## src/rtl/seq_multiplier.sv

```systemverilog
// Sequential shift-add multiplier with signed/unsigned mode, start/ready/done
// handshake and early exit once the remaining multiplier bits are zero.
module seq_multiplier #(
  parameter int unsigned WIDTH = 8,
  parameter int unsigned CNT_W = $clog2(WIDTH + 1)
) (
  input  logic                 clk,
  input  logic                 rst_n,
  input  logic                 start,
  input  logic                 signed_mode,
  input  logic [WIDTH-1:0]     multiplicand,
  input  logic [WIDTH-1:0]     multiplier,
  output logic                 ready,
  output logic                 busy,
  output logic                 done,
  output logic [2*WIDTH-1:0]   product,
  output logic                 zflag
);

  localparam int unsigned PW = 2 * WIDTH;

  typedef enum logic [1:0] {IDLE, RUN, SIGN, DONE} state_t;

  state_t           state;
  logic [PW-1:0]    mcand;
  logic [PW-1:0]    acc;
  logic [WIDTH-1:0] mplr;
  logic [CNT_W-1:0] cnt;
  logic             neg;

  logic [WIDTH-1:0] mag_a;
  logic [WIDTH-1:0] mag_b;
  logic [WIDTH-1:0] mplr_shr;

  // Operand magnitudes; the most negative value maps to 2^(WIDTH-1) unsigned.
  always_comb begin
    mag_a = multiplicand;
    mag_b = multiplier;
    if (signed_mode && multiplicand[WIDTH-1]) mag_a = -multiplicand;
    if (signed_mode && multiplier[WIDTH-1])   mag_b = -multiplier;
    mplr_shr = mplr >> 1;
  end

  always_ff @(posedge clk or negedge rst_n) begin
    if (!rst_n) begin
      state   <= IDLE;
      mcand   <= '0;
      acc     <= '0;
      mplr    <= '0;
      cnt     <= '0;
      neg     <= 1'b0;
      ready   <= 1'b1;
      busy    <= 1'b0;
      done    <= 1'b0;
      product <= '0;
      zflag   <= 1'b0;
    end else begin
      case (state)
        IDLE: begin
          if (start) begin
            mcand <= PW'(mag_a);
            mplr  <= mag_b;
            neg   <= signed_mode & (multiplicand[WIDTH-1] ^ multiplier[WIDTH-1]);
            acc   <= '0;
            cnt   <= '0;
            zflag <= (multiplier == '0);
            ready <= 1'b0;
            busy  <= 1'b1;
            state <= (mag_b != '0) ? RUN : SIGN;
          end
        end
        RUN: begin
          if (mplr[0]) acc <= acc + mcand;
          mcand <= mcand << 1;
          mplr  <= mplr_shr;
          cnt   <= cnt + CNT_W'(1);
          // Counter is only a safety bound; the zero check normally ends the run.
          if (mplr_shr == '0 || cnt == CNT_W'(WIDTH - 1)) state <= SIGN;
        end
        SIGN: begin
          product <= neg ? -acc : acc;
          busy    <= 1'b0;
          done    <= 1'b1;
          state   <= DONE;
        end
        DONE: begin
          done  <= 1'b0;
          ready <= 1'b1;
          state <= IDLE;
        end
        default: state <= IDLE;
      endcase
    end
  end

endmodule

```

## config.mk

```make
export PLATFORM = ihp-sg13g2
export DESIGN_NAME = seq_multiplier
export DESIGN_NICKNAME = d
export VERILOG_FILES = /design/src/rtl/seq_multiplier.sv
export SDC_FILE = /design/constraint.sdc
export NUM_CORES = 1
export LEC_CHECK = 0
export BUFFER_PORTS_ARGS = -buffer_cell sg13g2_buf_4
export CAP_MARGIN = 0
export CORE_MARGIN = 24
export CORE_UTILIZATION = 50
export DETAILED_ROUTE_END_ITERATION = 8
export PLACE_DENSITY = 0.66
export SLEW_MARGIN = 20
export SYNTH_ARGS = -nofsm -noshare
export SYNTH_HDL_FRONTEND = slang
export SYNTH_SLANG_ARGS = --single-unit
```

## constraint.sdc

```tcl
create_clock -name clk -period 2.65 [get_ports clk]
set_input_delay 0.795 -clock clk [delete_from_list [all_inputs] [get_ports clk]]
set_output_delay 0.795 -clock clk [all_outputs]
set_load 0.01 [all_outputs]
```

==> results of run 1 <==
metal layers:
metal | share of wire (%) | vias to the layer above
Metal3 | 44 | 59
Metal2 | 53 | 1556
Metal5 | 0.015 | -
Metal1 | - | 1879
Metal4 | 2.8 | 2
worst max-delay path, cell delays in order, from the launching register on:
cell and delay, ns:
dfrbpq_1 0.22, and2_2 0.13, o21ai_1 0.16, a21oi_2 0.13, a22oi_1 0.17, nand4_1 0.28, nand4_1 0.13, nand4_1 0.20
a21oi_2 0.11, mux2_1 0.17, or3_1 0.14
per-stage QoR:
stage	area [sq um]	utilization (%)	power [mW]	setup slack, ns	hold slack (ns)
2_1_floorplan	7620	-	3.30	0.915	0.262
3_3_place_gp	7960	53.3	3.58	0.768	0.275
3_5_place_dp	7960	53.3	3.63	0.731	0.278
4_1_cts	8420	56.4	4.40	0.728	0.288
5_1_grt	8420	56.4	4.68	0.553	0.303
6_report	8420	56.4	4.37	0.697	0.283
layout make-up:
| cell class | count | area, sq um | share of cell area (%) |
|---|---|---|---|
| Sequential cell | 67 | 3280 | 39.0 |
| Inverter | 46 | 250 | 2.97 |
| Timing Repair Buffer | 76 | 840 | 9.98 |
| Clock inverter | 13 | 70.8 | 0.840 |
| Multi-Input combinational cell | 352 | 3590 | 42.6 |
| Clock buffer | 17 | 392 | 4.65 |
path summary, 6_finish.rpt:
path / start / endpoint / slack [ns] / cells past startpoint
max: acc[0]$_DFFE_PN0P_ / acc[15]$_DFFE_PN0P_ / 0.70 / 10
min: mplr[5]$_DFFE_PN0P_ / mplr[5]$_DFFE_PN0P_ / 0.28 / 2
max reg2reg: acc[0]$_DFFE_PN0P_ / acc[15]$_DFFE_PN0P_ / 0.70 / 10
min reg2reg: mplr[5]$_DFFE_PN0P_ / mplr[5]$_DFFE_PN0P_ / 0.28 / 2
max in group asynchronous: rst_n / busy$_DFFE_PN0P_ / 1.36 / 4
min in group asynchronous: rst_n / ready$_DFFE_PN1P_ / 0.66 / 1
cell usage after synthesis (11+ instances only):
| library cell | instances | area (sq um) |
|---|---|---|
| xor2_1 | 12 | 174 |
| buf_1 | 24 | 174 |
| a221oi_1 | 11 | 160 |
| inv_1 | 46 | 250 |
| o21ai_1 | 56 | 508 |
| nor2_1 | 34 | 247 |
| nand4_1 | 11 | 120 |
| a22oi_1 | 24 | 260 |
| xnor2_1 | 32 | 464 |
| nor2b_1 | 12 | 109 |
| a21o_1 | 14 | 178 |
| dfrbpq_1 | 67 | 3280 |
| nand3_1 | 11 | 99.8 |
| a21oi_1 | 25 | 227 |
| nand2_1 | 56 | 406 |
power by group through the flow:
stage               clock [mW]  sequential, mW  combinational, mW
floorplan                    0            2.07               1.24
global placement             0            2.19               1.39
detailed placement           0            2.21               1.42
CTS                      0.775            2.20               1.42
global route             0.828            2.24               1.61
finish                   0.758            2.19               1.42
state kept, by name, indices dropped and copies added, names as in the netlist, 2 cells and up:
name / flops
acc: 16
mcand: 16
product: 16
mplr: 8
cnt: 4
state: 2
cells in the final DEF, fill, tap and decap left out, types with 3 or more instances in the layout:
| cell | n |
|---|---|
| nand3_1 | 11 |
| dfrbpq_1 | 67 |
| nand2b_1 | 6 |
| and2_1 | 7 |
| a221oi_1 | 11 |
| nor4_1 | 4 |
| a21o_1 | 14 |
| buf_8 | 16 |
| inv_1 | 59 |
| buf_1 | 34 |
| buf_2 | 3 |
| or3_1 | 7 |
| nand2_1 | 56 |
| xor2_1 | 12 |
| o21ai_1 | 56 |
| mux2_1 | 3 |
| a21oi_1 | 25 |
| buf_4 | 40 |
| xnor2_1 | 32 |
| nor3_1 | 4 |
| nand4_1 | 11 |
| or2_1 | 6 |
| nor2b_1 | 12 |
| and3_1 | 9 |
| nor2_1 | 34 |
| a22oi_1 | 24 |
kinds of logic (layout without fill, tap and decap cells):
kind of cell	Yosys count	count (layout)	share of synthesized area, %
and+or+nand+nor	173	173	20.1
AOI/OAI and AO/OA	132	132	17.9
buffers and inverters	90	152	9.86
DFF	67	67	43.1
xor gates and xnor gates	44	44	8.38
muxes	3	3	0.715
==> results.ini, run 1 <==
[status]
status = finished with violations
violations = max-fanout violations

[yosys]
netlist_area_sq_um = 7620
yosys_most_used_dff = dfrbpq_1
synth_cells = 509
yosysWarnings = 1
synth-seq-cells = 67
synth_cell_types = 32
ys_seq_area_share_pct = 43.1
synthesis.nets = 529
syn_area_per_cell_sq_um = 15.0

[finish]
fin_nets = 580
diodes = 0
fillers = 851
drive_above_1_share_pct = 11.7
area_growth_pct = 10.5
stdcell_count = 571

[place]
dp.cells = 541
dp_hpwl_um = 10300
io_buffers = 39
place_congestion = 0.490

[clocking]
htreeDepth = 4
post_cts.repair.setup_buffers = 0
clockBufferDepth = 2
cts_root_buf = buf_4
numCtsBuffers = 17
clk_latency_ns = 0.33
cts_sinks = 67
cts.hold.buffers_added = 0
cts_tree = done
clk_pin_slew_ns = 0.03
postCtsResizedCells = 0

[floorplan]
die_w_um = 171
die-area_sq_um = 29400
coreArea_sq_um = 14900
die_y_um = 171
num_rows = 32
ioPinCount = 40
num_tap_cells = 0
start_util_pct = 51.1

[pwr]
p_int_mw = 3.01
p_sw_share_pct = 31.1
clockPowerShare_pct = 17.3
pwr-share-seq_pct = 50.2
p_comb_share_pct = 32.5
p_leak_nw = 448
peakVddDrop_mv = 5.33
powerDensity_nw_per_um2 = 519
power_switching_mw = 1.36

[routing]
drtIter0Drc = 210
wl_metal2_um = 6950
via_per_inst = 6.12
avgRoutedWirePerCell_um = 23.0
route.metal3.wl_um = 5820
dr.pass1.iters = 4
drcViolationCount = 0
postRouteAntennaNets = 0
routed_wl_um = 13100
wl_metal4_um = 367
num_vias = 3496

[worst_setup_path]
end_kind = flip-flop
arrival_ns = 2.17
worstPathRequired_ns = 2.87
crit_path_start_kind = flip-flop
critPathKind = reg2reg
crit_fanout = 7

[global_routing]
grt_pass1_vias = 3502
busiest_layer = Metal2
gr-usage-metal3_pct = 9.90
grt_pass1_wl_um = 21500
grt_max_degree = 17
gr-total-overflow = 0
antenna_found_initial = 0
grtUsageTotal_pct = 6.43
use_metal2_pct = 16.6
metal4_usage_pct = 0

[timing]
fanout_violations = 1
fin_crit_sh_pct = 73.7
post-route-min-period_ns = 1.95
skew_ns = 0.00297
tightest_slew_ns = 0.329
hold_violations = 0
maxSlewViolCount = 0
relSlewSlack_pct = 86.9
setup_viol = 0
rsz0062_at_grt = no
max_freq_mhz = 512
tns_ns = 0

[flow_run]
drv_cap = 0

[worst_hold_path]
hp-class = reg2reg

No activity file was read; power rests on OpenSTA's default activity.
==> inputs of run 2 (changes only) <==
Clock period 2.65 ns to 1.8 ns, I/O delays scaled along.
==> run 2 against run 1 <==
Net effect: critical path type unchanged; the run still ends with max-fanout violations unresolved; power rose by 53%; combinational power rose by 68%; global-route usage rose by 0.18 points.
==> results.ini, run 2 (same netlist as run 1, synthesis figures left out) <==
[global_routing]
gr-usage-metal3_pct = 10.3  ; +0.37 points
grt_pass1_wl_um = 22200  ; +3.0%
metal4_usage_pct = 0  ; unchanged
grt_max_degree = 17  ; unchanged
busiest_layer = Metal2
antenna_found_initial = 0  ; unchanged
use_metal2_pct = 16.9  ; +0.34 points
gr-total-overflow = 0  ; unchanged
grt_pass1_vias = 3632  ; +3.7%
grtUsageTotal_pct = 6.61  ; +0.18 points

[clocking]
cts_root_buf = buf_4
cts.hold.buffers_added = 0  ; unchanged
clk_latency_ns = 0.34  ; about the same
htreeDepth = 4  ; unchanged
numCtsBuffers = 17  ; unchanged
cts_tree = done
clockBufferDepth = 2  ; unchanged
cts_sinks = 67  ; unchanged
clk_pin_slew_ns = 0.03  ; about the same

[finish]
fillers = 815  ; -4.2%
multi_input_area_sq_um = 3610  ; +0.81%
largestRegisters = acc x16, mcand x16, product x16
fin_nets = 617  ; +6.4%
layout_commonest_cell = buf_1
seq_area_sq_um = 3290  ; +0.17%
postLayoutCoreUtil_pct = 58.7  ; +2.2 points
area_growth_pct = 14.9
diodes = 0  ; unchanged
final_cell_mix = buf_1, dfrbpq_1, inv_1, o21ai_1, nand2_1
drive_above_1_share_pct = 13.0  ; +1.3 points
finalInstanceArea_sq_um = 8750  ; +4.0%

[worst_setup_path]
crit_fanout = 5  ; -2
end_kind = flip-flop
arrival_ns = 1.97  ; -0.20 ns
worstPathRequired_ns = 2.02  ; -0.85 ns
critPathKind = reg2reg
crit_path_start_kind = flip-flop

[worst_hold_path]
hp-class = reg2reg

[routing]
drcViolationCount = 0  ; unchanged
routed_wl_um = 13700  ; +4.3%
num_vias = 3691  ; +5.6%
postRouteAntennaNets = 0  ; unchanged
avgRoutedWirePerCell_um = 22.5  ; -2.0%
dr.pass1.iters = 4  ; unchanged
drtIter0Drc = 261  ; +24%
via_per_inst = 6.07  ; -0.85%

[pwr]
pwr-share-seq_pct = 47.5  ; -2.7 points
peakVddDrop_mv = 8.68  ; +63%
p_comb_share_pct = 35.5  ; +3.0 points
p_leak_nw = 436  ; -2.7%
p_int_mw = 4.59  ; +52%
p_sw_share_pct = 31.4  ; +0.39 points
clockPowerShare_pct = 17.1  ; -0.2 points
power_switching_mw = 2.11  ; +55%
powerDensity_nw_per_um2 = 765  ; +47%

[floorplan]
num_tap_cells = 0  ; unchanged
die_w_um = 171  ; unchanged
num_rows = 32  ; unchanged
die-area_sq_um = 29400  ; unchanged
start_util_pct = 51.1  ; unchanged
coreArea_sq_um = 14900  ; unchanged
ioPinCount = 40  ; unchanged
die_y_um = 171  ; unchanged

[place]
place_area_sq_um = 8100  ; +1.8%
io_buffers = 39  ; unchanged
place_congestion = 0.489  ; -0.10%
dp_hpwl_um = 10400  ; +0.75%

[timing]
relSlewSlack_pct = 88.5  ; +1.6 points
post-route-min-period_ns = 1.75  ; -0.204 ns
max_freq_mhz = 572  ; +12%
maxSlewViolCount = 0  ; unchanged
tightest_slew_ns = 0.290  ; -0.0399 ns
setup_viol = 0  ; unchanged
hold_violations = 0  ; unchanged
fanout_violations = 1  ; unchanged
rsz0062_at_grt = yes
tns_ns = 0  ; unchanged
fin_crit_sh_pct = 97.2  ; +23 points
skew_ns = 0.00507  ; +0.00210 ns

[status]
violations = max-fanout violations
status = finished with violations

[flow_run]
drv_cap = 0  ; unchanged

[run 2: cell count changes in the layout (fill, tap and decap cells not counted)]
cell      previous run  this run
dfrbpq_2             0         3
buf_8               16        17
a21oi_2              2         6
buf_4               40        42
nor2_1              34        33
nor2b_1             12        11
nor2b_2              0         1
a21oi_1             25        21
nor2_2               0         1
dfrbpq_1            67        64
buf_1               34        68
[run 2: final timing paths]
check | startpoint | end | slack (ns) | cells after the start
max | acc[1]$_DFFE_PN0P_ | acc[15]$_DFFE_PN0P_ | 0.05 | 12
min | product[10]$_DFFE_PN0P_ | product[10]$_DFFE_PN0P_ | 0.28 | 2
max reg2reg | acc[1]$_DFFE_PN0P_ | acc[15]$_DFFE_PN0P_ | 0.05 | 12
min reg2reg | product[10]$_DFFE_PN0P_ | product[10]$_DFFE_PN0P_ | 0.28 | 2
max in group asynchronous | rst_n | mplr[3]$_DFFE_PN0P_ | 0.95 | 3
min in group asynchronous | rst_n | cnt[0]$_DFFE_PN0P_ | 0.41 | 1
[run 2: final cells by class]
class | instances | area share (%)
Clock inverter | 13 | 0.808
Inverter | 46 | 2.86
Multi-Input combinational cell | 352 | 41.3
Sequential cell | 67 | 37.6
Clock buffer | 17 | 4.48
Timing Repair Buffer | 113 | 13.0
[run 2: layer usage]
metal   vias up  wire [um]
Metal2     1652       7190
Metal5        -         10
Metal1     1956          -
Metal4        4        321
Metal3       79       6190
[run 2: repair_timing]
action / in CTS / in global routing
setup buffers: 14 / 11
setup endpoints to repair: 1 / 9
gates resized for setup: 1 / 10
pin swaps: 5 / 22
[run 2: stage by stage]
step | setup slack, ns | std cells | hold WS (ns) | power (mW)
finish | 0.0510 | 608 | 0.282 | 6.70
global route | -0.0566 | 608 | 0.302 | 7.14
CTS | 0.00357 | 602 | 0.286 | 6.61
detailed placement | -0.0456 | 558 | 0.277 | 5.42
global placement | 0.0523 | 558 | 0.272 | 5.36
floorplan | 0.133 | 509 | 0.262 | 4.86
[run 2: critical path: stages, from the launching register on]
cell and delay, ns:
dfrbpq_1 0.18, and3_1 0.09, a221oi_1 0.16, a21oi_2 0.14
a22oi_1 0.16, nand4_1 0.15, buf_4 0.12, buf_1 0.06
nand4_1 0.03, nand3_1 0.14, a21oi_2 0.10, mux2_1 0.17
or3_1 0.12
[run 2: power by group through the flow]
stage          registers, mW  clock network (mW)  logic [mW]
3_3_place_gp            3.17                   0        2.18
5_1_grt                 3.24                1.23        2.67
6_report                3.18                1.14        2.38
4_1_cts                 3.17                1.16        2.28
3_5_place_dp            3.20                   0        2.22
2_1_floorplan           3.05                   0        1.82
==> inputs of run 3 (changes only) <==
Settings changed: GPL_TIMING_DRIVEN from default to 0, SETUP_SLACK_MARGIN from default to 0.1.
Clock period 1.8 ns to 2.1 ns, I/O delays scaled along.
==> run 3 against run 2 <==
Net effect: the run still ends with max-fanout violations unresolved; core utilization increased by 1.2 points; critical path depth is 1 lower; clock skew up 0.0031 ns; register-to-register slack gained 0.07 ns; highest routed layer unchanged; sequential share of layout area shrank 0.81 points; combinational power down 3%; routed wire length increased by 7.1%; final cell count grew 1.5%; final area up 2.0%; clock-buffer cell count unchanged; largest cell class unchanged; non-clock buffer count is 9 higher.
==> results.ini, run 3 (same netlist as run 1, synthesis figures left out) <==
[timing]
hold_ws_ns = 0.283  ; +0.000691 ns
rsz0062_at_grt = yes
maxSlewViolCount = 0  ; unchanged
fanout_violations = 1  ; unchanged
relSlewSlack_pct = 86.9  ; -1.6 points
tightest_slew_ns = 0.329  ; +0.0398 ns
post-route-min-period_ns = 1.98  ; +0.227 ns
skew_ns = 0.00820  ; +0.00313 ns
tns_ns = 0  ; unchanged
setup_viol = 0  ; unchanged
max_freq_mhz = 506  ; -11%
hold_violations = 0  ; unchanged
fin_crit_sh_pct = 94.1  ; -3.1 points

[clocking]
clk_pin_slew_ns = 0.03  ; about the same
cts_sinks = 67  ; unchanged
clk_latency_ns = 0.34  ; about the same
numCtsBuffers = 17  ; unchanged
cts_tree = done
htreeDepth = 4  ; unchanged
cts_root_buf = buf_4
clockBufferDepth = 2  ; unchanged

[worst_setup_path]
worst_path_most_repeated_cell = nand4_1
worstPathRequired_ns = 2.31  ; +0.29 ns
critPathMaxStageDelay_ns = 0.29  ; +0.11 ns
arrival_ns = 2.19  ; +0.22 ns
path_delay_family = simple AND/OR/NAND/NOR gates
crit_chain = buf_8 -> and3_1 -> a221oi_1 -> a21oi_2 -> a22oi_1 -> nand4_1 -> nand4_1 -> nand4_1 -> a21oi_2 -> mux2_1 -> or3_1
crit_buf_inv = 1  ; -1
end_kind = flip-flop
critPathKind = reg2reg
crit_slowest_cell = nand4_1
crit_fanout = 6  ; +1
crit_path_start_kind = flip-flop

[finish]
fin_nets = 626  ; +1.5%
area_growth_pct = 17.2
multi_input_area_sq_um = 3590  ; -0.80%
largestRegisters = acc x16, mcand x16, product x16
layout_commonest_cell = dfrbpq_1
drive_above_1_share_pct = 13.8  ; +0.78 points
fillers = 793  ; -2.7%
diodes = 0  ; unchanged
seq_area_sq_um = 3280  ; -0.17%
final_cell_mix = dfrbpq_1, buf_1, inv_1, o21ai_1, nand2_1

[floorplan]
num_rows = 32  ; unchanged
die_w_um = 171  ; unchanged
die-area_sq_um = 29400  ; unchanged
num_tap_cells = 0  ; unchanged
die_y_um = 171  ; unchanged
coreArea_sq_um = 14900  ; unchanged
ioPinCount = 40  ; unchanged
start_util_pct = 51.1  ; unchanged

[pwr]
peakVddDrop_mv = 11.7  ; +34%
p_leak_nw = 432  ; -0.89%
powerDensity_nw_per_um2 = 658  ; -14%

[global_routing]
grt_pass1_vias = 3610  ; -0.61%
grt_pass1_wl_um = 23300  ; +5.3%
grt_max_degree = 17  ; unchanged
grtUsageTotal_pct = 7.07  ; +0.46 points
gr-total-overflow = 0  ; unchanged
antenna_found_initial = 0  ; unchanged

[place]
dp_hpwl_um = 11500  ; +9.9%
place_congestion = 0.490  ; +0.25%
io_buffers = 38  ; -2.6%

[routing]
avgRoutedWirePerCell_um = 23.8  ; +5.6%
via_per_inst = 6.00  ; -1.2%
drtIter0Drc = 255  ; -2.3%
postRouteAntennaNets = 0  ; unchanged
dr.pass1.iters = 4  ; unchanged
drcViolationCount = 0  ; unchanged
num_vias = 3700  ; +0.24%
routed_wl_um = 14700  ; +7.1%

[status]
violations = max-fanout violations
status = finished with violations

[flow_run]
drv_cap = 0  ; unchanged

[worst_hold_path]
hp-class = reg2reg

## run 3: final cells by class
type	instances	share of cell area, %
clock inverter	13	0.792
clock buffer	17	4.39
buffer	44	5.61
timing repair buffer	78	9.53
sequential	67	36.7
inverter	46	2.80
multi-input combinational	352	40.1
## run 3: through the flow
| stage | power (mW) | utilization, % | instance area [sq um] | setup slack, ns | cells |
|---|---|---|---|---|---|
| after global placement | 4.73 | 54.8 | 8170 | 0.198 | 547 |
| after floorplan | 4.17 | - | 7620 | 0.433 | 509 |
| after global routing | 6.29 | 59.9 | 8930 | 0.0414 | 617 |
| after CTS | 5.88 | 59.6 | 8890 | 0.101 | 612 |
| after detailed placement | 4.89 | 56.4 | 8410 | 0.0801 | 580 |
| final | 5.88 | 59.9 | 8930 | 0.124 | 617 |
## run 3: timing repair
action | 4_1_cts | 5_1_grt
setup buffers | 2 | 5
pin swaps | 1 | 9
hold buffers | 0 | 0
setup endpoints to repair | 1 | 4
gates cloned | 0 | 0
gates resized for setup | 0 | 3
## run 3: metal layers
metal | wire (um) | global-route usage (%) | share of wire (%)
Metal5 | 44 | 0 | 0.30
Metal2 | 7740 | 18.5 | 53
Metal3 | 6250 | 10.6 | 43
Metal4 | 650 | 0.0774 | 4.4
## run 3: worst min-delay path, cell delays in order, from the launching register on
cell and delay (ns):
dfrbpq_1 0.18, nand2_1 0.04, o21ai_1 0.04
## run 3: path summary, 6_finish.rpt
path                                         start                      end  slack, ns  cells after the start
min reg2reg                product[10]$_DFFE_PN0P_  product[10]$_DFFE_PN0P_       0.28                      2
min                        product[10]$_DFFE_PN0P_  product[10]$_DFFE_PN0P_       0.28                      2
max in group asynchronous                    rst_n     mcand[8]$_DFFE_PN0P_       0.93                      4
max                             acc[1]$_DFFE_PN0P_      acc[15]$_DFFE_PN0P_       0.12                     11
max reg2reg                     acc[1]$_DFFE_PN0P_      acc[15]$_DFFE_PN0P_       0.12                     11
min in group asynchronous                    rst_n      mplr[0]$_DFFE_PN0P_       0.87                      3
## run 3: power breakdown
group	total, mW	internal, mW	switching, mW
logic	2.30	1.02	1.27
clock network	0.970	0.592	0.377
registers	2.61	2.43	0.180
